The PDK used here is ASAP7 with modified .lib files: the timing, capacitance and power values were changed, while the .lef, .gds and wire RC files are unchanged. All results below are for the modified .lib, and differ from what the original PDK gives.

==> src/rtl/serial_frame_tx_pkg.sv <==
// serial_frame_tx_pkg: shared state type, default geometry and counter sizing for serial_frame_tx
package serial_frame_tx_pkg;
    typedef enum logic [1:0] {IDLE, PRE, DATA, PAR} state_t;
    localparam int DEF_DATA_W = 8;
    localparam int DEF_PRE_W = 4;
    localparam logic [DEF_PRE_W-1:0] DEF_PRE_PATTERN = 4'b1011;
    function automatic int cnt_width(input int pre_w, input int data_w);
        return $clog2((pre_w > data_w ? pre_w : data_w) + 1);
    endfunction
    localparam int DEF_CNT_W = cnt_width(DEF_PRE_W, DEF_DATA_W);
endpackage

==> src/rtl/serial_frame_tx_if.sv <==
// serial_frame_tx_if: word handshake in, framed serial stream out
//   in_data/in_valid/in_ready : producer word handshake
//   ser_out/frame_start/busy  : serial line and frame markers
//   slave = transmitter side, master = producer/observer side
interface serial_frame_tx_if
    import serial_frame_tx_pkg::*;
#(
    parameter int DATA_W = DEF_DATA_W
);
    logic [DATA_W-1:0] in_data;
    logic              in_valid;
    logic              in_ready;
    logic              ser_out;
    logic              frame_start;
    logic              busy;
    modport slave (input in_data, in_valid, output in_ready, ser_out, frame_start, busy);
    modport master (output in_data, in_valid, input in_ready, ser_out, frame_start, busy);
endinterface

==> src/rtl/serial_frame_tx.sv <==
// serial_frame_tx: frames parallel words as preamble + MSB-first data (+ optional even parity) on a serial line
//   clk, rst        : clock, asynchronous active-high reset
//   bus.in_data     : word latched on in_valid && in_ready
//   bus.in_valid    : word offered
//   bus.in_ready    : high in IDLE and in the final bit cycle of a frame
//   bus.ser_out     : registered serial bit
//   bus.frame_start : registered pulse while the first preamble bit is on ser_out
//   bus.busy        : registered, high while any frame bit is on ser_out
//   SERIAL_FRAME_TX_PARITY_EN : append one even-parity bit after the data LSB
module serial_frame_tx
    import serial_frame_tx_pkg::*;
#(
    parameter int DATA_W = DEF_DATA_W,
    parameter int PRE_W = DEF_PRE_W,
    parameter logic [PRE_W-1:0] PRE_PATTERN = DEF_PRE_PATTERN,
    parameter logic IDLE_LEVEL = 1'b0
) (
    input logic clk,
    input logic rst,
    serial_frame_tx_if.slave bus
);
    localparam int CW = cnt_width(PRE_W, DATA_W);
    localparam int SR_W = PRE_W + DATA_W;
    state_t          state;
    logic [CW-1:0]   cnt;
    logic [SR_W-1:0] sr;
    logic            last_pre;
    logic            last_data;
    logic            accept;
`ifdef SERIAL_FRAME_TX_PARITY_EN
    logic            par;
`endif
    always_comb begin
        last_pre = cnt == CW'(PRE_W - 1);
        last_data = cnt == CW'(DATA_W - 1);
`ifdef SERIAL_FRAME_TX_PARITY_EN
        bus.in_ready = state == IDLE || state == PAR;
`else
        bus.in_ready = state == IDLE || (state == DATA && last_data);
`endif
        accept = bus.in_valid && bus.in_ready;
    end
    // Preamble and word share one shift register; its MSB is always the next bit to send,
    // so the preamble-to-data boundary needs no special case.
    always_ff @(posedge clk or posedge rst) begin
        if (rst) begin
            state <= IDLE;
            cnt <= '0;
            sr <= '0;
            bus.ser_out <= IDLE_LEVEL;
            bus.frame_start <= 1'b0;
            bus.busy <= 1'b0;
`ifdef SERIAL_FRAME_TX_PARITY_EN
            par <= 1'b0;
`endif
        end else begin
            bus.frame_start <= accept;
            if (accept) begin
                state <= PRE;
                cnt <= '0;
                sr <= {PRE_PATTERN, bus.in_data} << 1;
                bus.ser_out <= PRE_PATTERN[PRE_W-1];
                bus.busy <= 1'b1;
`ifdef SERIAL_FRAME_TX_PARITY_EN
                par <= ^bus.in_data;
`endif
            end else begin
                case (state)
                    PRE: begin
                        state <= last_pre ? DATA : PRE;
                        cnt <= last_pre ? '0 : cnt + 1'b1;
                        bus.ser_out <= sr[SR_W-1];
                        sr <= sr << 1;
                    end
                    DATA: begin
                        if (!last_data) begin
                            cnt <= cnt + 1'b1;
                            bus.ser_out <= sr[SR_W-1];
                            sr <= sr << 1;
`ifdef SERIAL_FRAME_TX_PARITY_EN
                        end else begin
                            state <= PAR;
                            cnt <= '0;
                            bus.ser_out <= par;
                        end
`else
                        end else begin
                            state <= IDLE;
                            cnt <= '0;
                            bus.ser_out <= IDLE_LEVEL;
                            bus.busy <= 1'b0;
                        end
`endif
                    end
                    default: begin
                        state <= IDLE;
                        cnt <= '0;
                        bus.ser_out <= IDLE_LEVEL;
                        bus.busy <= 1'b0;
                    end
                endcase
            end
        end
    end
endmodule

==> src/flat_wrapper.sv <==
// flat-port wrapper written by rule: the top's interface ports become plain ports
module serial_frame_tx_flat import serial_frame_tx_pkg::*;
#(
    parameter int DATA_W = DEF_DATA_W,
    parameter int PRE_W = DEF_PRE_W,
    parameter logic [PRE_W-1:0] PRE_PATTERN = DEF_PRE_PATTERN,
    parameter logic IDLE_LEVEL = 1'b0
)
  (clk, rst, bus_in_data, bus_in_valid, bus_in_ready, bus_ser_out, bus_frame_start, bus_busy);
  serial_frame_tx_if #(.DATA_W(DATA_W)) bus_i ();
  input logic clk;
  input logic rst;
  input wire logic [$bits(bus_i.in_data)-1:0] bus_in_data;
  input wire logic [$bits(bus_i.in_valid)-1:0] bus_in_valid;
  output wire logic [$bits(bus_i.in_ready)-1:0] bus_in_ready;
  output wire logic [$bits(bus_i.ser_out)-1:0] bus_ser_out;
  output wire logic [$bits(bus_i.frame_start)-1:0] bus_frame_start;
  output wire logic [$bits(bus_i.busy)-1:0] bus_busy;
  assign bus_i.in_data = bus_in_data;
  assign bus_i.in_valid = bus_in_valid;
  assign bus_in_ready = bus_i.in_ready;
  assign bus_ser_out = bus_i.ser_out;
  assign bus_frame_start = bus_i.frame_start;
  assign bus_busy = bus_i.busy;
  serial_frame_tx #(.DATA_W(DATA_W), .PRE_W(PRE_W), .PRE_PATTERN(PRE_PATTERN), .IDLE_LEVEL(IDLE_LEVEL)) u_core (.clk(clk), .rst(rst), .bus(bus_i));
endmodule
==> config.mk <==
export PLATFORM = asap7
export DESIGN_NAME = serial_frame_tx_flat
export DESIGN_NICKNAME = d
export VERILOG_FILES = /design/src/rtl/serial_frame_tx_pkg.sv /design/src/rtl/serial_frame_tx_if.sv /design/src/rtl/serial_frame_tx.sv /design/src/flat_wrapper.sv
export SDC_FILE = /design/constraint.sdc
export NUM_CORES = 1
export LEC_CHECK = 0
export BUFFER_PORTS_ARGS = -buffer_cell BUFx4_ASAP7_75t_R
export CAP_MARGIN = 20
export CORE_ASPECT_RATIO = 0.9
export CORE_UTILIZATION = 40
export CORNER = TC
export CTS_CLUSTER_SIZE = 14
export DETAILED_ROUTE_END_ITERATION = 10
export SYNTH_ARGS = -nofsm -noshare
export SYNTH_HDL_FRONTEND = slang
export SYNTH_SLANG_ARGS = --single-unit
export TC_NLDM_LIB_FILES = /design/modified/asap7sc7p5t_AO_RVT_TT_nldm_211120.lib /design/modified/asap7sc7p5t_INVBUF_RVT_TT_nldm_220122.lib /design/modified/asap7sc7p5t_OA_RVT_TT_nldm_211120.lib /design/modified/asap7sc7p5t_SIMPLE_RVT_TT_nldm_211120.lib /design/modified/asap7sc7p5t_SEQ_RVT_TT_nldm_220123.lib
==> constraint.sdc <==
# times in ps, capacitances in fF
create_clock -name clk -period 435 [get_ports clk]
set_input_delay 21.75 -clock clk [delete_from_list [all_inputs] [get_ports clk]]
set_output_delay 21.75 -clock clk [all_outputs]
set_load 0.5 [all_outputs]
==> asap7_excerpts/config.mk <==
# From asap7/config.mk (excerpt)
# A value set with ?= is a default, which the design's own settings replace.
export DONT_USE_CELLS          = *x1p*_ASAP7* *xp*_ASAP7*
export DONT_USE_CELLS          += SDF* ICG*
export IO_PLACER_H             ?= M4
export IO_PLACER_V             ?= M5
export PLACE_DENSITY ?= 0.60
export MIN_ROUTING_LAYER       ?= M2
export MIN_CLK_ROUTING_LAYER   ?= M4
export MAX_ROUTING_LAYER       ?= M7
==> asap7_excerpts/tech.lef <==
# From asap7/lef/asap7_tech_1x_201209.lef (excerpt)
LAYER M2
  TYPE ROUTING ;
  DIRECTION HORIZONTAL ;
  WIDTH 0.018 ;
  PITCH 0.045 0.036 ;
END M2
LAYER M3
  TYPE ROUTING ;
  DIRECTION VERTICAL ;
  PITCH 0.036 ;
  WIDTH 0.018 ;
END M3
LAYER M4
  TYPE ROUTING ;
  DIRECTION HORIZONTAL ;
  PITCH 0.048 ;
  WIDTH 0.024 ;
END M4
LAYER M5
  TYPE ROUTING ;
  DIRECTION VERTICAL ;
  PITCH 0.048 ;
  WIDTH 0.024 ;
END M5
LAYER M6
  TYPE ROUTING ;
  DIRECTION HORIZONTAL ;
  PITCH 0.064 ;
  WIDTH 0.032 ;
END M6
LAYER M7
  TYPE ROUTING ;
  DIRECTION VERTICAL ;
  PITCH 0.064 ;
  WIDTH 0.032 ;
  TYPE ROUTING ;
  DIRECTION VERTICAL ;
END M7
# From asap7/lef/asap7sc7p5t_28_R_1x_220121a.lef (excerpt)
SITE asap7sc7p5t
  CLASS CORE ;
  SIZE 0.054 BY 0.270 ;
END asap7sc7p5t
==> asap7_excerpts/setRC.tcl <==
# From asap7/setRC.tcl (excerpt)
# Resistance in kohm and capacitance in fF, per um of wire. Final timing uses extracted values instead.
set_layer_rc -layer M2 -resistance 4.62311E-02 -capacitance 1.84542E-01
set_layer_rc -layer M3 -resistance 3.63251E-02 -capacitance 1.53955E-01
set_layer_rc -layer M4 -resistance 2.03083E-02 -capacitance 1.89434E-01
set_layer_rc -layer M5 -resistance 1.93005E-02 -capacitance 1.71593E-01
set_layer_rc -layer M6 -resistance 1.18619E-02 -capacitance 1.76146E-01
set_layer_rc -layer M7 -resistance 1.25311E-02 -capacitance 1.47030E-01
set_wire_rc -signal -resistance 3.23151E-02 -capacitance 1.73323E-01
set_wire_rc -clock -resistance 5.13971E-02 -capacitance 1.44549E-01
==> asap7_excerpts/modified/cells.lib <==
/* Modified .lib (not the original ASAP7 values) */
/* Excerpt of the modified library that the flow read. Cells: for some kinds of gate, the type with
   the most instances after synthesis of the first run. It also covers part of the worst setup path
   after layout of the first run. Some of that path's arcs have their delay table, with only the
   index points near the path's slews and loads. Of an arc's conditions, only those that set its
   delay on the path are kept. Further tables are examples, with their first few index points only.
   All files have the units and conditions of the first. Other cells, attributes and tables are
   omitted. */
/* /design/modified/asap7sc7p5t_AO_RVT_TT_nldm_211120.lib (modified) */
library (asap7sc7p5t_AO_RVT_TT_nldm_211120) {
  delay_model : table_lookup;
  capacitive_load_unit (1,ff);
  leakage_power_unit : "1pW";
  time_unit : "1ps";
  voltage_unit : "1V";
  nom_voltage : 0.7;
  lu_table_template (delay_template_7x7_x1) {
    variable_1 : input_net_transition;
    variable_2 : total_output_net_capacitance;
  }
  cell (AO21x1_ASAP7_75t_R) {
    area : 0.08748;
    leakage_power () {
      value : 132.253;
    }
    pin (Y) {
      direction : output;
      function : "(A1 * A2) + (B)";
    }
    pin (A1) {
      direction : input;
      capacitance : 0.522663;
      rise_capacitance : 0.522663;
      fall_capacitance : 0.51463;
    }
    pin (A2) {
      direction : input;
      capacitance : 0.535819;
      rise_capacitance : 0.535819;
      fall_capacitance : 0.535433;
    }
    pin (B) {
      direction : input;
      capacitance : 0.536493;
      rise_capacitance : 0.530639;
      fall_capacitance : 0.536493;
    }
  }
  cell (AO21x2_ASAP7_75t_R) {
    area : 0.10206;
    pin (Y) {
      direction : output;
      function : "(A1 * A2) + (B)";
      timing () {
        related_pin : "A2";
        timing_sense : positive_unate;
        timing_type : combinational;
        cell_fall (delay_template_7x7_x1) {
          index_1 ("20, 40, 80, 160");
          index_2 ("2.88, 5.76");
          values ( \
            "54.1141, 63.9489", \
            "64.3246, 74.1249", \
            "79.6174, 89.8495", \
            "100.796, 111.59" \
          );
        }
      }
    }
    pin (A1) {
      direction : input;
      capacitance : 0.522959;
      rise_capacitance : 0.522959;
      fall_capacitance : 0.51584;
    }
    pin (A2) {
      direction : input;
      capacitance : 0.537492;
      rise_capacitance : 0.537492;
      fall_capacitance : 0.537114;
    }
    pin (B) {
      direction : input;
      capacitance : 0.538099;
      rise_capacitance : 0.531294;
      fall_capacitance : 0.538099;
    }
  }
}
/* /design/modified/asap7sc7p5t_INVBUF_RVT_TT_nldm_220122.lib (modified) */
library (asap7sc7p5t_INVBUF_RVT_TT_nldm_211120) {
  lu_table_template (delay_template_7x7_x1) {
    variable_1 : input_net_transition;
    variable_2 : total_output_net_capacitance;
  }
  power_lut_template (power_template_7x7_x1) {
    variable_1 : input_transition_time;
    variable_2 : total_output_net_capacitance;
  }
  cell (BUFx3_ASAP7_75t_R) {
    area : 0.08748;
    leakage_power () {
      value : 417.457;
    }
    pin (Y) {
      direction : output;
      function : "A";
      timing () {
        related_pin : "A";
        timing_sense : positive_unate;
        timing_type : combinational;
        cell_rise (delay_template_7x7_x1) {
          index_1 ("20, 40, 80, 160");
          index_2 ("1.44, 2.88, 5.76");
          values ( \
            "22.4392, 25.0477, 29.6571", \
            "28.1898, 30.8759, 35.5625", \
            "35.9516, 38.7839, 43.5139", \
            "46.1394, 49.3052, 54.3006" \
          );
        }
      }
    }
    pin (A) {
      direction : input;
      capacitance : 0.887722;
      rise_capacitance : 0.887722;
      fall_capacitance : 0.887688;
    }
  }
  cell (INVx1_ASAP7_75t_R) {
    area : 0.04374;
    leakage_power () {
      value : 87.4815;
    }
    pin (Y) {
      direction : output;
      function : "!A";
      timing () {
        related_pin : "A";
        timing_sense : negative_unate;
        timing_type : combinational;
        cell_rise (delay_template_7x7_x1) {
          index_1 ("5, 10");
          index_2 ("0.72, 1.44, 2.88");
          values ( \
            "10.9133, 15.5492, 24.6093", \
            "13.745, 18.3531, 27.3544" \
          );
        }
      }
      internal_power () {
        related_pin : "A";
        rise_power (power_template_7x7_x1) {
          index_1 ("5, 10, 20");
          index_2 ("0.72, 1.44, 2.88");
          values ( \
            "0.10334, 0.106043, 0.10787", \
            "0.0988014, 0.101352, 0.102133", \
            "0.0972102, 0.0988227, 0.102028" \
          );
        }
      }
    }
    pin (A) {
      direction : input;
      capacitance : 0.576533;
      rise_capacitance : 0.576533;
      fall_capacitance : 0.576272;
    }
  }
}
/* /design/modified/asap7sc7p5t_OA_RVT_TT_nldm_211120.lib (modified) */
library (asap7sc7p5t_OA_RVT_TT_nldm_211120) {
  lu_table_template (delay_template_7x7_x1) {
    variable_1 : input_net_transition;
    variable_2 : total_output_net_capacitance;
  }
  power_lut_template (power_template_7x7_x1) {
    variable_1 : input_transition_time;
    variable_2 : total_output_net_capacitance;
  }
  cell (OA222x2_ASAP7_75t_R) {
    area : 0.17496;
    leakage_power () {
      value : 206.426;
    }
    pin (Y) {
      direction : output;
      function : "(A1 * B1 * C1) + (A1 * B1 * C2) + (A1 * B2 * C1) + (A1 * B2 * C2) + (A2 * B1 * C1) + (A2 * B1 * C2) + (A2 * B2 * C1) + (A2 * B2 * C2)";
      timing () {
        related_pin : "C1";
        timing_sense : positive_unate;
        timing_type : combinational;
        when : "(!A1 * A2 * !B1 * B2 * !C2)";
        cell_rise (delay_template_7x7_x1) {
          index_1 ("20, 40");
          index_2 ("1.44, 2.88");
          values ( \
            "43.1784, 48.3439", \
            "47.0817, 52.2671" \
          );
        }
      }
      internal_power () {
        related_pin : "C2";
        when : "(!A1 * A2 * !B1 * B2 * !C1)";
        rise_power (power_template_7x7_x1) {
          index_1 ("5, 10");
          index_2 ("1.44, 2.88");
          values ( \
            "0.182368, 0.186249", \
            "0.182105, 0.184966" \
          );
        }
      }
    }
    pin (A1) {
      direction : input;
      capacitance : 0.630306;
      rise_capacitance : 0.63018;
      fall_capacitance : 0.630306;
    }
    pin (A2) {
      direction : input;
      capacitance : 0.58361;
      rise_capacitance : 0.576328;
      fall_capacitance : 0.58361;
    }
    pin (B1) {
      direction : input;
      capacitance : 0.582719;
      rise_capacitance : 0.582719;
      fall_capacitance : 0.575819;
    }
    pin (B2) {
      direction : input;
      capacitance : 0.533836;
      rise_capacitance : 0.532844;
      fall_capacitance : 0.533836;
    }
    pin (C1) {
      direction : input;
      capacitance : 0.586876;
      rise_capacitance : 0.586876;
      fall_capacitance : 0.579114;
    }
    pin (C2) {
      direction : input;
      capacitance : 0.55125;
      rise_capacitance : 0.55125;
      fall_capacitance : 0.550851;
    }
  }
}
/* /design/modified/asap7sc7p5t_SIMPLE_RVT_TT_nldm_211120.lib (modified) */
library (asap7sc7p5t_SIMPLE_RVT_TT_nldm_211120) {
  lu_table_template (delay_template_7x7_x1) {
    variable_1 : input_net_transition;
    variable_2 : total_output_net_capacitance;
  }
  cell (AND2x2_ASAP7_75t_R) {
    area : 0.08748;
    leakage_power () {
      value : 275.606;
    }
    pin (Y) {
      direction : output;
      function : "(A * B)";
      timing () {
        related_pin : "A";
        timing_sense : positive_unate;
        timing_type : combinational;
        cell_rise (delay_template_7x7_x1) {
          index_1 ("5, 10, 20");
          index_2 ("1.44, 2.88");
          values ( \
            "21.1913, 25.099", \
            "22.5123, 26.4082", \
            "25.0299, 28.9191" \
          );
        }
      }
    }
    pin (A) {
      direction : input;
      capacitance : 0.579991;
      rise_capacitance : 0.579991;
      fall_capacitance : 0.564124;
    }
    pin (B) {
      direction : input;
      capacitance : 0.631586;
      rise_capacitance : 0.63123;
      fall_capacitance : 0.631586;
    }
  }
  cell (NAND2x1_ASAP7_75t_R) {
    area : 0.08748;
    leakage_power () {
      value : 187.033;
    }
    pin (Y) {
      direction : output;
      function : "(!A) + (!B)";
    }
    pin (A) {
      direction : input;
      capacitance : 0.980281;
      rise_capacitance : 0.980281;
      fall_capacitance : 0.944431;
    }
    pin (B) {
      direction : input;
      capacitance : 0.980428;
      rise_capacitance : 0.978955;
      fall_capacitance : 0.980428;
    }
  }
  cell (NAND3x2_ASAP7_75t_R) {
    area : 0.2916;
    pin (Y) {
      direction : output;
      function : "(!A) + (!B) + (!C)";
      timing () {
        related_pin : "B";
        timing_sense : negative_unate;
        timing_type : combinational;
        cell_rise (delay_template_7x7_x1) {
          index_1 ("10, 20, 40");
          index_2 ("2.88, 5.76");
          values ( \
            "29.7256, 40.0062", \
            "35.9439, 46.1225", \
            "47.7637, 58.9578" \
          );
        }
      }
    }
    pin (A) {
      direction : input;
      capacitance : 2.6174;
      rise_capacitance : 2.60928;
      fall_capacitance : 2.6174;
    }
    pin (B) {
      direction : input;
      capacitance : 2.55853;
      rise_capacitance : 2.55853;
      fall_capacitance : 2.45773;
    }
    pin (C) {
      direction : input;
      capacitance : 2.36082;
      rise_capacitance : 2.36082;
      fall_capacitance : 2.24504;
    }
  }
  cell (NOR2x1_ASAP7_75t_R) {
    area : 0.08748;
    leakage_power () {
      value : 90.2691;
    }
    pin (Y) {
      direction : output;
      function : "(!A * !B)";
    }
    pin (A) {
      direction : input;
      capacitance : 0.951292;
      rise_capacitance : 0.915556;
      fall_capacitance : 0.951292;
    }
    pin (B) {
      direction : input;
      capacitance : 0.966321;
      rise_capacitance : 0.966321;
      fall_capacitance : 0.963974;
    }
  }
  cell (NOR3x2_ASAP7_75t_R) {
    area : 0.2916;
    pin (Y) {
      direction : output;
      function : "(!A * !B * !C)";
      timing () {
        related_pin : "C";
        timing_sense : negative_unate;
        timing_type : combinational;
        cell_fall (delay_template_7x7_x1) {
          index_1 ("40, 80");
          index_2 ("2.88, 5.76");
          values ( \
            "37.6682, 45.8411", \
            "51.1564, 61.8921" \
          );
        }
      }
    }
    pin (A) {
      direction : input;
      capacitance : 2.52971;
      rise_capacitance : 2.52971;
      fall_capacitance : 2.52226;
    }
    pin (B) {
      direction : input;
      capacitance : 2.47393;
      rise_capacitance : 2.37711;
      fall_capacitance : 2.47393;
    }
    pin (C) {
      direction : input;
      capacitance : 2.28217;
      rise_capacitance : 2.17473;
      fall_capacitance : 2.28217;
    }
  }
  cell (OR4x1_ASAP7_75t_R) {
    area : 0.10206;
    leakage_power () {
      value : 140.347;
    }
    pin (Y) {
      direction : output;
      function : "(A) + (B) + (C) + (D)";
      timing () {
        related_pin : "A";
        timing_sense : positive_unate;
        timing_type : combinational;
        cell_rise (delay_template_7x7_x1) {
          index_1 ("5, 10");
          index_2 ("0.72, 1.44");
          values ( \
            "12.9566, 15.8997", \
            "14.5837, 17.5129" \
          );
        }
      }
    }
    pin (A) {
      direction : input;
      capacitance : 0.727333;
      rise_capacitance : 0.727333;
      fall_capacitance : 0.722848;
    }
    pin (B) {
      direction : input;
      capacitance : 0.673263;
      rise_capacitance : 0.66011;
      fall_capacitance : 0.673263;
    }
    pin (C) {
      direction : input;
      capacitance : 0.668288;
      rise_capacitance : 0.655175;
      fall_capacitance : 0.668288;
    }
    pin (D) {
      direction : input;
      capacitance : 0.692023;
      rise_capacitance : 0.676846;
      fall_capacitance : 0.692023;
    }
  }
  cell (TIEHIx1_ASAP7_75t_R) {
    area : 0.04374;
    leakage_power () {
      value : 0.885601;
    }
    pin (H) {
      direction : output;
      function : "1";
    }
  }
  cell (XNOR2x2_ASAP7_75t_R) {
    area : 0.16038;
    leakage_power () {
      value : 468.343;
    }
    pin (Y) {
      direction : output;
      function : "(A * B) + (!A * !B)";
      timing () {
        related_pin : "A";
        timing_sense : positive_unate;
        timing_type : combinational;
        when : "B";
        cell_rise (delay_template_7x7_x1) {
          index_1 ("5, 10, 20");
          index_2 ("1.44, 2.88");
          values ( \
            "25.4723, 29.7711", \
            "26.8153, 31.1136", \
            "29.4304, 33.7144" \
          );
        }
      }
    }
    pin (A) {
      direction : input;
      capacitance : 1.26445;
      rise_capacitance : 1.25891;
      fall_capacitance : 1.26445;
    }
    pin (B) {
      direction : input;
      capacitance : 1.22245;
      rise_capacitance : 1.22245;
      fall_capacitance : 1.0865;
    }
  }
}
/* /design/modified/asap7sc7p5t_SEQ_RVT_TT_nldm_220123.lib (modified) */
library (asap7sc7p5t_SEQ_RVT_TT_nldm_220123) {
  lu_table_template (delay_template_7x7) {
    variable_1 : input_net_transition;
    variable_2 : total_output_net_capacitance;
  }
  power_lut_template (passive_power_template_7x1) {
    variable_1 : input_transition_time;
  }
  cell (DFFASRHQNx1_ASAP7_75t_R) {
    area : 0.37908;
    leakage_power () {
      value : 556.911;
    }
    pin (QN) {
      direction : output;
      function : "IQN";
      timing () {
        related_pin : "CLK";
        timing_sense : non_unate;
        timing_type : rising_edge;
        cell_rise (delay_template_7x7) {
          index_1 ("20, 40, 80");
          index_2 ("2.88, 5.76");
          values ( \
            "106.543, 127.979", \
            "115.015, 136.458", \
            "127.027, 148.47" \
          );
        }
      }
    }
    pin (CLK) {
      direction : input;
      capacitance : 0.648059;
      rise_capacitance : 0.648059;
      fall_capacitance : 0.645534;
      internal_power () {
        when : "(!D * !RESETN * !SETN * !QN)";
        rise_power (passive_power_template_7x1) {
          index_1 ("5, 10, 20");
          values ( \
            "0.419212, 0.41465, 0.406988" \
          );
        }
      }
    }
    pin (D) {
      direction : input;
      capacitance : 0.786351;
      rise_capacitance : 0.786351;
      fall_capacitance : 0.782257;
    }
    pin (RESETN) {
      direction : input;
      capacitance : 1.03571;
      rise_capacitance : 1.03571;
      fall_capacitance : 1.03225;
    }
    pin (SETN) {
      direction : input;
      capacitance : 1.51123;
      rise_capacitance : 1.50814;
      fall_capacitance : 1.51123;
    }
    ff (IQN,IQNN) {
      clear : "!SETN";
      clocked_on : "CLK";
      next_state : "!D";
      preset : "!RESETN";
    }
  }
}
The following results are with the modified .lib, not the original.
Word-level counts from Yosys, hierarchy flattened
Index checks and enable logic that the tools add are counted.

Output and inout port bits: 4. Register bits: 21.

Muxes and demuxes: 17. Reduce and logical (&&, ||, !) cells: 7. Equality and inequality tests: 7. Add/sub/neg operators: 1.

Operators with widths (number): two-way mux 12 bit (2); case mux 12 bit (2 select lines) (1); two-way mux 4 bit (3); case mux 4 bit (2 select lines) (1); two-way mux 2 bit (3); adder 4 x 1 -> 4 bit (second input constant) (1); == test 4 x 2 -> 1 bit (second input constant) (1); == test 4 x 3 -> 1 bit (second input constant) (1); two-way mux 1 bit (4); case mux 1 bit (2 select lines) (2); case mux 2 bit (2 select lines) (1); AND reduction 2 bit (2); != test 3 x 1 -> 1 bit (second input constant) (1); != test 3 bit (second input constant) (1); nonzero test 3 bit (1); == test 2 x 1 -> 1 bit (second input constant) (1); == test 2 bit (second input constant) (1); logical AND 1 bit (2); logical NOT 2 bit (1); != test 2 x 1 -> 1 bit (second input constant) (1); logical OR 1 bit (1).

Longest topological paths before layout
Gate-level depths: netlist of the first run.

Word-level depth: 6. Depth in mapped cells: 6.

Worst setup path after synthesis of the first run
OpenSTA, ideal clock, no wires.

Path kind: register to register. Start: reg u_core.cnt[2]. End: reg u_core.sr[1]. Arrival time: 425.9 ps. Setup time: 12.4 ps. Setup slack: -3.3 ps. Stages on the path, launching flop included: 7. Cell sequence: DFFASRHQNx1 > NOR3x2 > AO21x2 > NAND3x2 > INVx8 > AO32x1 > BUFx3.

Longest elaborated chain between the ends: 6. Elaborated cells on any way between the ends: 8. Those cells by class: 2 x eq/ne; 1 x mux; 5 x reduce/logical.

RTL lines: from (decl) (RTL line serial_frame_tx.sv:25) `logic [CW-1:0] cnt;`; from (signal assigned) (RTL line serial_frame_tx.sv:71) `cnt <= last_pre ? '0 : cnt + 1'b1;`; from (signal assigned) (RTL line serial_frame_tx.sv:77) `cnt <= cnt + 1'b1;`; == test 4 x 3 -> 1 bit * (RTL line serial_frame_tx.sv:35) `last_data = cnt == CW'(DATA_W - 1);`; logical AND 1 bit * (RTL line serial_frame_tx.sv:39) `bus.in_ready = state == IDLE || (state == DATA && last_data);`; logical OR 1 bit * (RTL line serial_frame_tx.sv:39); logical AND 1 bit * (RTL line serial_frame_tx.sv:41) `accept = bus.in_valid && bus.in_ready;`; named net u_core.accept (RTL line serial_frame_tx.sv:29) `logic accept;`; != test 3 bit (no source line) or nonzero test 3 bit (tied branches); AND reduction 2 bit (no source line); to (signal assigned) (RTL line serial_frame_tx.sv:61) `sr <= {PRE_PATTERN, bus.in_data} << 1;`; to (signal assigned) (RTL line serial_frame_tx.sv:73) `sr <= sr << 1;`; to (signal assigned) (RTL line serial_frame_tx.sv:79) `sr <= sr << 1;`; to (decl) (RTL line serial_frame_tx.sv:26) `logic [SR_W-1:0] sr;`.

Mark *: on every way through the listed nets, which the timed path passes. The rest lies on a longest branch. A chain may end at the register's enable or synchronous reset.

Worst setup path after layout of the first run
Start: reg u_core.cnt[0]. End: reg u_core.sr[8].

Longest elaborated chain between the ends: 6. Elaborated cells on any way between the ends: 8. Those cells by class: 2 x eq/ne; 1 x mux; 5 x reduce/logical.

RTL lines (RTL line): == test 4 x 3 -> 1 bit * (serial_frame_tx.sv:35); logical AND 1 bit (serial_frame_tx.sv:39); logical OR 1 bit (serial_frame_tx.sv:39); logical AND 1 bit (serial_frame_tx.sv:41); != test 3 bit (no source line) or nonzero test 3 bit (tied branches); AND reduction 2 bit (no source line).

Mark *: on every way between the ends. The rest lies on a longest branch, timed or not.

The excerpt's cells in the synthesized netlist of the first run
Instances and area: DFFASRHQNx1 (number 20, area 7.582 µm²); INVx1 (number 16, area 0.700 µm²); OA222x2 (number 6, area 1.050 µm²); AND2x2 (number 5, area 0.437 µm²); AO21x1 (number 3, area 0.262 µm²); XNOR2x2 (number 2, area 0.321 µm²); NAND2x1 (number 2, area 0.175 µm²); NOR2x1 (number 2, area 0.175 µm²); NAND3x2 (number 1, area 0.292 µm²); NOR3x2 (number 1, area 0.292 µm²); AO21x2 (number 1, area 0.102 µm²); OR4x1 (number 1, area 0.102 µm²); BUFx3 (number 1, area 0.087 µm²); TIEHIx1 (number 1, area 0.044 µm²); other types (13) (number 17, area 2.289 µm²); total (number 79, area 13.909 µm²).

Worst setup path after layout of the first run, arc by arc
Loads are pin plus wire capacitance. Wire resistance can move a delay away from a plain table lookup.

Path kind: register to register. Launch clock arrival: 59.1 ps.

Arcs: DFFASRHQNx1 (arc CLK -> QN, transitions rise -> rise, input wire delay 0.0 ps, input slew 52.2 ps, fanout 2, output load 3.71 fF, arc delay 124.6 ps); NOR3x2 (arc C -> Y, transitions rise -> fall, input wire delay 0.7 ps, input slew 72.3 ps, fanout 4, output load 3.57 fF, arc delay 50.9 ps); AO21x2 (arc A2 -> Y, transitions fall -> fall, input wire delay 0.3 ps, input slew 50.2 ps, fanout 2, output load 3.55 fF, arc delay 70.2 ps); NAND3x2 (arc B -> Y, transitions fall -> rise, input wire delay 0.7 ps, input slew 35.5 ps, fanout 2, output load 5.36 fF, arc delay 54.4 ps); BUFx3 (arc A -> Y, transitions rise -> rise, input wire delay 0.4 ps, input slew 63.3 ps, fanout 7, output load 5.74 fF, arc delay 39.8 ps); OA222x2 (arc C1 -> Y, transitions rise -> rise, input wire delay 1.0 ps, input slew 25.2 ps, fanout 1, output load 0.86 fF, arc delay 42.1 ps).

Arrival time: 444.2 ps. Required time: 470.3 ps. Setup slack: 26.0 ps.

The following results are with the modified .lib, not the original.
==> results of run 1 <==
-- state kept, by name (all words and copies together) (netlist names) --
register / count
u_core.bus.frame_start: 1
u_core.cnt: 4
u_core.state: 2
u_core.bus.ser_out: 1
u_core.sr: 11
u_core.bus.busy: 1
-- layer usage --
metal | part of all wire (%) | wire (um) | up-vias
M1 | - | - | 354
M2 | 44 | 105 | 529
M3 | 43 | 103 | 32
M4 | 7.6 | 18 | 11
M5 | 4.2 | 10 | 0
M6 | 0 | 0 | 0
M7 | 0 | 0 | -
-- worst min-delay path, stage by stage --
cell and delay, ps:
BUFx2_ASAP7_75t_R 17, BUFx4_ASAP7_75t_R 26, INVx1_ASAP7_75t_R 14, BUFx3_ASAP7_75t_R 48
-- area by class of cell --
cell class | count | area (um^2) | share of cell area [%]
repair buffers | 29 | 2.610 | 13.88
multi-input cells | 40 | 5.409 | 28.76
flip-flops and latches | 20 | 7.582 | 40.31
clock buffers | 3 | 0.2187 | 1.163
inverters | 17 | 0.8456 | 4.496
well taps | 40 | 1.166 | 6.202
tie cells | 20 | 0.8748 | 4.651
clock inverters | 1 | 0.1021 | 0.5426
-- synth_stat cells, types with 2 or more instances --
cell type / instances
AO21x1_ASAP7_75t_R: 3
OAI21x1_ASAP7_75t_R: 2
INVx1_ASAP7_75t_R: 16
AOI22x1_ASAP7_75t_R: 2
NOR2x1_ASAP7_75t_R: 2
NAND2x1_ASAP7_75t_R: 2
OA222x2_ASAP7_75t_R: 6
DFFASRHQNx1_ASAP7_75t_R: 20
XNOR2x2_ASAP7_75t_R: 2
AND2x2_ASAP7_75t_R: 5
OA21x2_ASAP7_75t_R: 3
-- stage by stage --
step / hold WS (ps) / util (%) / cells / worst slack [ps] / power, mW
global placement: 63.56 / 53.46 / 157 / 25.84 / 0.3059
CTS: 0.1534 / 56.18 / 169 / 12.24 / 0.3424
floorplan: 39.09 / - / 98 / 3.421 / 0.2699
global route: 1.190 / 56.58 / 170 / 15.64 / 0.3535
detailed placement: 64.67 / 53.46 / 157 / 19.75 / 0.3070
finish: 2.024 / 56.58 / 170 / 26.03 / 0.3432
-- timing repair --
action                                 CTS  global route
resized for setup                        0             1
endpoints found under the hold margin   27             1
hold buffers                             8             1
setup endpoints to repair                0             6
-- worst min-delay path by stage --
stage                                     to  slack, ps
global placement     u_core.cnt[0]$_DFF_PP0_         64
global route        u_core.sr[3]$_DFFE_PP0P_          1
CTS                 u_core.sr[4]$_DFFE_PP0P_        0.2
floorplan           u_core.sr[2]$_DFFE_PP0P_         39
detailed placement   u_core.cnt[2]$_DFF_PP0_         65
finish               u_core.cnt[1]$_DFF_PP0_          2
-- kinds of logic (layout without fill, tap and decap cells) --
group | count (synthesis) | after routing | share of synthesized area (%)
buf+inv | 18 | 50 | 6.709
compound gates | 23 | 23 | 23.17
simple gates | 14 | 14 | 11.84
flops | 20 | 20 | 54.51
xor+xnor | 3 | 3 | 3.459
other cells | 1 | 20 | 0.3145
-- power breakdown --
group,total (mW),switching [mW],internal [mW]
registers,0.150,0.0145,0.135
clock network,0.0359,0.0235,0.0124
logic,0.157,0.0687,0.0888
total,0.343,0.107,0.236
==> reports/results.tsv, run 1 <==
stage	metric	value	unit
worst_setup_path	max_stage_delay	125	ps
final_layout	finalNetCount	142	
sta	setup_viol	0	
worst_setup_path	reg2reg_from	u_core.cnt[0]$_DFF_PP0_	
sta	slew_headroom	65.69	%
worst_setup_path	cp_cell_sequence	NOR3x2, AO21x2, NAND3x2, BUFx3, OA222x2	
worst_setup_path	critPathLaunchType	register	
outcome	outcome	completed	
power	cellPowerDensity	18250	mW/mm^2
worst_setup_path	cpMaxStageDelayCell	DFFASRHQNx1_ASAP7_75t_R	
global_route	grt_use_m4	1.865	%
worst_setup_path	timing.critical_path.max_delay_family	flip-flops	
logic_synthesis	sequential_element_share_of_the_synthesized_area	54.51	%
worst_setup_path	timing.critical_path.fanout_max	7	
sta	timing.final.crit_period	409.0	ps
global_route	grt_pass1_wl	392	um
power	irDropWorstVdd	3.776	mV
place	placement.cell_area	17.77	um^2
worst_setup_path	cp.buffers_inverters	1	
worst_setup_path	worstSetupEndpoint	u_core.sr[8]$_DFFE_PP0P_	
global_route	gr-max-usage-layer	M2	
sta	final-max-slew-violation-count	0	
worst_setup_path	end_kind	register	
clocking	cts_buffers	3	
routing	wl_per_cell	1.394	um
routing	routed_wl	237	um
logic_synthesis	netlist_top_cells_area	DFFASRHQNx1_ASAP7_75t_R (55%), OA222x2_ASAP7_75t_R (7.5%), INVx1_ASAP7_75t_R (5.0%)	
logic_synthesis	yosys.area.top_type_share	54.51	%
final_layout	filler_cell_count	168	
clocking	setup_fix_bufs_post_cts	0	
die	io_pins	15	
clocking	clk_pin_slew_worst_paths	52	ps
clocking	number_of_sinks_driven_by_the_clock_tree	20	
logic_synthesis	synth_seq_cells	20	
sta	hold_viol	0	
final_layout	post_route_cells_drive_above_1_share	44.62	%
global_route	grt_pass1_vias	858	
clocking	h_tree_levels	1	
sta	timing.final.crit_share	94.02	%
die	core_area	33.24	um^2
worst_setup_path	r2r_setup_slack	26	ps
final_layout	final_cell_mix	DFFASRHQNx1_ASAP7_75t_R (20), TIEHIx1_ASAP7_75t_R (20), INVx1_ASAP7_75t_R (16)	
place	finalWeightedCongestion	0.4857	
place	port_buffers	14	
global_route	globalRoutem2Util	12.54	%
die	initial_core_util	41.84	%
routing	antenna_violating_nets_post_route	0	
sta	maximum_clock_skew_at_final_layout	6.031	ps
logic_synthesis	postSynthAreaPerCell	0.1761	um^2
worst_setup_path	worstPathArrival	444	ps
sta	worst_max_slew_pin_slew	109.8	ps
sta	unrepaired_setup_endpoints_after_global_routing	false	
logic_synthesis	synthCells	79	
final_layout	stdcell_area	18.81	um^2
worst_setup_path	crit_path_required_time	470	ps
global_route	globalRouteOverflowTotal	0	
logic_synthesis	synth_top_area_cell	DFFASRHQNx1_ASAP7_75t_R	
clocking	cts.path.max_buffers	2	
sta	max_freq	2445	MHz
logic_synthesis	synth_ff_type	DFFASRHQNx1_ASAP7_75t_R	
hold_path	holdCritPathClass	primary input to async pin	
run	max-cap-violations	0	
die	die-area	62.38	um^2
power	static-leakage-power	20.91	nW
logic_synthesis	synth.lib_cells_used.distinct	27	
logic_synthesis	async_reset_ff_share	100.0	%
worst_setup_path	ff2ff_path_depth	5	
routing	drc	0	
routing	drt-pass1-iter-count	2	
clocking	insertion_delay	60	ps
global_route	pin_count_of_the_biggest_net_entering_global_routing	21	
clocking	clock-root-buffer	BUFx2_ASAP7_75t_R	
die	dieWidth	8.215	um
worst_setup_path	startpoint	u_core.cnt[0]$_DFF_PP0_	
final_layout	synthToLayoutAreaGrowth	35.22	%
sta	timing.setup.tns	0	ps
routing	initial_drc_count	38	
logic_synthesis	synth-warning-count	1	
worst_setup_path	timing.setup.critical_path_class	register to register	
die	row_count	20	
logic_synthesis	synth_area	13.91	um^2
final_layout	insertedDiodeCount	0	
worst_setup_path	timing.rr.end	u_core.sr[8]$_DFFE_PP0P_	
routing	vias	926	
clocking	cts_tree	built	
die	die_h	7.594	um
global_route	fraction_of_m3_tracks_used_by_global_routing	8.308	%
place	dp_hpwl	172.2	um
global_route	overall_global_routing_resource_usage	5.026	%
worst_setup_path	cp.depth	5	
routing	post_drt_via_cell_ratio	5.447	
No activity file was read; power rests on OpenSTA's default activity.
==> inputs of run 2 (changes only) <==
==> constraint.sdc (replaced) <==
# times in ps, capacitances in fF
create_clock -name clk -period 480 [get_ports clk]
set_input_delay 24 -clock clk [delete_from_list [all_inputs] [get_ports clk]]
set_output_delay 24 -clock clk [all_outputs]
set_load 0.5 [all_outputs]
The following results are with the modified .lib, not the original.
==> run 2 against run 1 <==
Compared with the run above: via count down 0.43%; sequential cell count is the same; non-clock buffer count down 3; power fell by 8.8%; cell count is 1.8% lower; final area decreased by 1.2%; maximum frequency is 7.7% lower; register-to-register slack improved by 11 ps; critical path type unchanged; critical endpoint is now u_core.sr[4]$_DFFE_PP0P_.
==> reports/results.tsv, run 2 (synthesized netlist as in run 1, its figures left out) <==
stage	metric	value	unit	change
clocking	resize_count_post_cts	0		unchanged
die	core_area	33.24	um^2	unchanged
worst_setup_path	max_stage_delay	138	ps	+13 ps
place	dp.cells	155		-1.3%
final_layout	post_route_cells_drive_above_1_share	42.52	%	-2.1 points
final_layout	largest_reg_flops	11		unchanged
sta	worst_max_slew_pin_slew	120.3	ps	+10.56 ps
power	cellPowerDensity	16840	mW/mm^2	-7.7%
global_route	grt_pass1_wl	387	um	-1.3%
power	irDropWorstVdd	3.650	mV	-3.3%
clocking	cts.path.max_buffers	2		unchanged
clocking	insertion_delay	59	ps	about the same
clocking	clk_pin_slew_worst_paths	50	ps	-3 ps
routing	vias	922		-0.43%
worst_setup_path	r2r_setup_slack	37	ps	+11 ps
sta	timing.final.crit_share	92.32	%	-1.7 points
sta	maximum_clock_skew_at_final_layout	6.215	ps	+0.1849 ps
global_route	grt_pass1_vias	912		+6.3%
global_route	pin_count_of_the_biggest_net_entering_global_routing	21		unchanged
worst_setup_path	timing.critical_path.fanout_max	8		+1
worst_setup_path	critPathLaunchType	register		
routing	wl_per_cell	1.389	um	-0.35%
clocking	h_tree_levels	1		unchanged
sta	unrepaired_setup_endpoints_after_global_routing	false		
worst_setup_path	end_kind	register		
final_layout	filler_cell_count	160		-4.8%
routing	antenna_violating_nets_post_route	0		unchanged
worst_setup_path	cpMaxStageDelayCell	DFFASRHQNx1_ASAP7_75t_R		
routing	post_drt_via_cell_ratio	5.521		+1.4%
worst_setup_path	cp.buffers_inverters	1		unchanged
place	dp_hpwl	170.1	um	-1.2%
die	die-area	62.38	um^2	unchanged
worst_setup_path	timing.setup.critical_path_class	register to register		
final_layout	insertedDiodeCount	0		unchanged
run	max-cap-violations	0		unchanged
die	dieWidth	8.215	um	unchanged
place	port_buffers	14		unchanged
sta	timing.setup.tns	0	ps	unchanged
final_layout	reg.largest.list	u_core.sr x11, u_core.cnt x4, u_core.state x2		
sta	final-max-slew-violation-count	0		unchanged
routing	initial_drc_count	42		+11%
sta	slew_headroom	62.39	%	-3.3 points
die	die_h	7.594	um	unchanged
power	static-leakage-power	20.43	nW	-2.3%
clocking	clock-root-buffer	BUFx2_ASAP7_75t_R		
clocking	cts_buffers	3		unchanged
clocking	number_of_sinks_driven_by_the_clock_tree	20		unchanged
final_layout	final_cell_mix	DFFASRHQNx1_ASAP7_75t_R (20), TIEHIx1_ASAP7_75t_R (20), INVx1_ASAP7_75t_R (16)		
global_route	globalRouteOverflowTotal	0		unchanged
global_route	overall_global_routing_resource_usage	4.953	%	-0.073 points
worst_setup_path	crit_path_required_time	536	ps	+66 ps
sta	setup_viol	0		unchanged
worst_setup_path	worstPathArrival	499	ps	+55 ps
routing	drt-pass1-iter-count	2		unchanged
die	io_pins	15		unchanged
routing	drc	0		unchanged
sta	hold_viol	0		unchanged
final_layout	finalNetCount	139		-2.1%
final_layout	synthToLayoutAreaGrowth	33.55	%	
final_layout	finish.cell_count_without_fillers	167		-1.8%
final_layout	largest_register	u_core.sr		
hold_path	holdCritPathClass	primary input to register		
power	finalPower	312.9	uW	-8.8%
die	initial_core_util	41.84	%	unchanged
clocking	cts_tree	built		
place	finalWeightedCongestion	0.4770		-1.8%
routing	routed_wl	232	um	-2.1%
worst_setup_path	timing.critical_path.max_delay_family	compound AO/OA/AOI/OAI gates		
outcome	outcome	completed		
die	row_count	20		unchanged
worst_setup_path	cp_cell_sequence	NOR3x2, AO21x2, NAND3x2, INVx8, AO222x2		
sta	max_freq	2257	MHz	-7.7%
sta	timing.final.crit_period	443.1	ps	+34.15 ps
## run 2: cell types whose count changed in the layout (fill, tap and decap cells not counted), sizes merged
cell  before  now
BUF       32   30
INV       18   17
## run 2: layer usage
metal | share of wire (%) | global-route usage, % | wire length, um
M2 | 37 | 10.19 | 86
M3 | 50 | 10.32 | 116
M4 | 8.6 | 1.666 | 20
M5 | 3.9 | 2.162 | 9
M6 | 0 | 0 | 0
M7 | 0 | 0 | 0
## run 2: worst paths after layout
kind                                           startpoint                          end  cells past startpoint
worst max-delay path              u_core.cnt[1]$_DFF_PP0_     u_core.sr[4]$_DFFE_PP0P_                      5
worst min-delay path                       bus_in_data[3]     u_core.sr[4]$_DFFE_PP0P_                      2
worst max register to register    u_core.cnt[1]$_DFF_PP0_     u_core.sr[4]$_DFFE_PP0P_                      5
worst min register to register  u_core.sr[10]$_DFFE_PP0P_    u_core.sr[11]$_DFFE_PP0P_                      1
max in group asynchronous                             rst  u_core.state[1]$_DFFE_PP0P_                      4
min in group asynchronous                             rst     u_core.sr[5]$_DFFE_PP0P_                      4
## run 2: final cells by class
cell class	count	area (um^2)	share of cell area (%)
sequential	20	7.582	40.82
multi-input combinational	40	5.351	28.81
inverter	17	0.8456	4.553
tie	20	0.8748	4.710
clock buffer	4	0.3937	2.119
timing repair buffer	26	2.362	12.72
tap	40	1.166	6.279
## run 2: timing repair
item	CTS	global route
hold buffers	8	0
setup buffers	0	0
endpoints found under the hold margin	27	0
## run 2: power breakdown
| part | total (mW) | internal [mW] | switching (mW) |
|---|---|---|---|
| logic | 0.136 | 0.0765 | 0.0597 |
| registers | 0.136 | 0.123 | 0.0137 |
| clock network | 0.0404 | 0.0206 | 0.0198 |
## run 2: through the flow
| step | util (%) | hold slack, ps | instance area, um^2 | setup WS [ps] |
|---|---|---|---|---|
| 6_report | 55.88 | 5.248 | 18.57 | 36.88 |
| 5_1_grt | 55.88 | 1.978 | 18.57 | 25.25 |
| 4_1_cts | 55.88 | 5.273 | 18.57 | 37.48 |
| 3_5_place_dp | 52.94 | 66.99 | 17.60 | 48.38 |
| 3_3_place_gp | 52.94 | 67.33 | 17.60 | 53.08 |
| 2_1_floorplan | - | 41.34 | 14.74 | 41.65 |
==> inputs of run 3 (changes only) <==
--- a/config.mk
+++ b/config.mk
@@ -7,11 +7,14 @@
 export LEC_CHECK = 0
 export BUFFER_PORTS_ARGS = -buffer_cell BUFx4_ASAP7_75t_R
 export CAP_MARGIN = 20
-export CORE_ASPECT_RATIO = 0.9
+export CELL_PAD_IN_SITES_DETAIL_PLACEMENT = 1
+export CELL_PAD_IN_SITES_GLOBAL_PLACEMENT = 2
+export CORE_ASPECT_RATIO = 1.75
 export CORE_UTILIZATION = 40
 export CORNER = TC
 export CTS_CLUSTER_SIZE = 14
 export DETAILED_ROUTE_END_ITERATION = 10
+export PLACE_DENSITY_LB_ADDON = 0.1
 export SYNTH_ARGS = -nofsm -noshare
 export SYNTH_HDL_FRONTEND = slang
 export SYNTH_SLANG_ARGS = --single-unit
The following results are with the modified .lib, not the original.
==> run 3 against run 2 <==
Compared with the run above: non-clock buffer count unchanged; setup slack got worse by 1.4 ps; hold slack improved by 1.2 ps; first-iteration DRC count decreased by 60%; critical path depth unchanged; clock power decreased by 1%; final area increased by 2.5%; utilization increased by 1.0 points; wire length increased by 14%; highest routed layer unchanged.
==> reports/results.tsv, run 3 (synthesized netlist as in run 1, its figures left out) <==
stage	metric	value	unit	change
outcome	outcome	completed		
run	max-cap-violations	0		unchanged
final_layout	post_route_cells_drive_above_1_share	42.52	%	unchanged
routing	initial_drc_count	17		-60%
global_route	overall_global_routing_resource_usage	5.560	%	+0.61 points
worst_setup_path	timing.critical_path.fanout_max	8		unchanged
die	initial_core_util	41.55	%	-0.29 points
sta	worst_max_slew_pin_slew	119.3	ps	-1.011 ps
final_layout	synthToLayoutAreaGrowth	36.90	%	
die	die_h	9.800	um	+29%
worst_setup_path	timing.rr.end	u_core.sr[4]$_DFFE_PP0P_		
power	cellPowerDensity	16520	mW/mm^2	-1.9%
sta	unrepaired_setup_endpoints_after_global_routing	false		
place	placement.cell_area	18.06	um^2	+2.7%
sta	timing.final.crit_share	92.61	%	+0.29 points
final_layout	largest_register	u_core.sr		
final_layout	largest_reg_flops	11		unchanged
die	io_pins	15		unchanged
sta	final-max-slew-violation-count	0		unchanged
final_layout	reg.largest.list	u_core.sr x11, u_core.cnt x4, u_core.state x2		
clocking	cts_buffers	3		unchanged
sta	timing.setup.tns	0	ps	unchanged
clocking	h_tree_levels	1		unchanged
die	row_count	28		+40%
clocking	clk_pin_slew_worst_paths	46	ps	-3 ps
die	die-area	63.28	um^2	+1.4%
sta	slew_headroom	62.71	%	+0.32 points
routing	drt-pass1-iter-count	2		unchanged
worst_setup_path	r2r_setup_slack	35	ps	about the same
final_layout	finalNetCount	139		unchanged
sta	setup_viol	0		unchanged
power	irDropWorstVdd	4.647	mV	+27%
clocking	clock-root-buffer	BUFx2_ASAP7_75t_R		
routing	antenna_violating_nets_post_route	0		unchanged
worst_setup_path	end_kind	register		
global_route	globalRouteOverflowTotal	0		unchanged
sta	hold_viol	0		unchanged
place	finalWeightedCongestion	0.5141		+7.8%
routing	vias	915		-0.76%
worst_setup_path	crit_path_required_time	534	ps	-2 ps
place	dp_hpwl	220.3	um	+30%
global_route	grt_pass1_vias	930		+2.0%
routing	post_drt_via_cell_ratio	5.000		-9.4%
die	dieWidth	6.457	um	-21%
final_layout	insertedDiodeCount	0		unchanged
worst_setup_path	reg2reg_from	u_core.cnt[1]$_DFF_PP0_		
clocking	resize_count_post_cts	0		unchanged
die	core_area	33.48	um^2	+0.70%
hold_path	holdCritPathClass	primary input to async pin		
clocking	cts_tree	built		
routing	routed_wl	264	um	+14%
worst_setup_path	ff2ff_path_depth	5		unchanged
sta	max_freq	2250	MHz	-0.31%
clocking	insertion_delay	57	ps	about the same
worst_setup_path	critPathLaunchType	register		
place	port_buffers	14		unchanged
worst_setup_path	worstPathArrival	498	ps	about the same
clocking	cts.path.max_buffers	2		unchanged
clocking	setup_fix_bufs_post_cts	0		unchanged
global_route	pin_count_of_the_biggest_net_entering_global_routing	21		unchanged
routing	drc	0		unchanged
sta	timing.final.crit_period	444.5	ps	+1.395 ps
power	static-leakage-power	20.43	nW	unchanged
final_layout	final_cell_mix	DFFASRHQNx1_ASAP7_75t_R (20), TIEHIx1_ASAP7_75t_R (20), INVx1_ASAP7_75t_R (16)		
routing	wl_per_cell	1.443	um	+3.8%
sta	maximum_clock_skew_at_final_layout	5.620	ps	-0.5956 ps
final_layout	stdcell_area	19.04	um^2	+2.5%
global_route	grt_pass1_wl	433	um	+12%
final_layout	filler_cell_count	230		+44%
clocking	number_of_sinks_driven_by_the_clock_tree	20		unchanged
worst_setup_path	timing.setup.critical_path_class	register to register		
-- run 3: cell counts in the layout (fill, tap and decap cells not counted) --
Identical to the previous run, type by type.
-- run 3: report_power, final --
group / leakage [nW] / switching (mW) / internal (mW)
clock: 0.904 / 0.0192 / 0.0206
combinational: 12.9 / 0.0611 / 0.0766
sequential: 6.62 / 0.0145 / 0.123
-- run 3: per-layer routing --
metal  GRT usage [%]  routed length (um)
M5             2.375                  11
M2             8.845                  76
M7                 0                   0
M4             1.397                  17
M6                 0                   0
M3             13.81                 159
-- run 3: final cells by class --
class	count	area, um^2	area share, %
Tap cell	56	1.633	8.576
Multi-Input combinational cell	40	5.351	28.10
Sequential cell	20	7.582	39.82
Clock buffer	4	0.3937	2.067
Inverter	17	0.8456	4.441
Timing Repair Buffer	26	2.362	12.40
Tie cell	20	0.8748	4.594
-- run 3: how the worst max path moves through the flow --
stage | end | slack (ps) | start | cells after the start
2_1_floorplan | u_core.sr[1]$_DFFE_PP0P_ | 42 | u_core.cnt[2]$_DFF_PP0_ | 6
3_3_place_gp | u_core.sr[4]$_DFFE_PP0P_ | 54 | u_core.cnt[1]$_DFF_PP0_ | 5
3_5_place_dp | u_core.sr[4]$_DFFE_PP0P_ | 47 | u_core.cnt[1]$_DFF_PP0_ | 5
4_1_cts | u_core.sr[4]$_DFFE_PP0P_ | 37 | u_core.cnt[1]$_DFF_PP0_ | 5
5_1_grt | u_core.sr[4]$_DFFE_PP0P_ | 25 | u_core.cnt[1]$_DFF_PP0_ | 5
6_report | u_core.sr[4]$_DFFE_PP0P_ | 35 | u_core.cnt[1]$_DFF_PP0_ | 5
-- run 3: worst max-delay path, stage by stage, from the launching register on --
cell	delay, ps
DFFASRHQNx1_ASAP7_75t_R	138
NOR3x2_ASAP7_75t_R	54
AO21x2_ASAP7_75t_R	70
NAND3x2_ASAP7_75t_R	73
INVx8_ASAP7_75t_R	24
AO222x2_ASAP7_75t_R	79
-- run 3: repair_timing --
| action | 4_1_cts | 5_1_grt |
|---|---|---|
| hold buffers | 8 | 0 |
| setup endpoints to repair | 0 | 0 |
| hold endpoints to repair | 27 | 0 |
-- run 3: stage by stage --
step / cells / utilization [%] / setup WS (ps) / total power [mW] / hold WS [ps]
finish: 183 / 56.88 / 35.48 / 0.3146 / 6.410
global route: 183 / 56.88 / 24.86 / 0.3234 / 3.863
CTS: 183 / 56.88 / 36.69 / 0.3159 / 6.171
detailed placement: 171 / 53.96 / 47.29 / 0.2765 / 66.90
global placement: 171 / 53.96 / 54.03 / 0.2747 / 65.98
floorplan: 98 / - / 41.65 / 0.2447 / 41.34
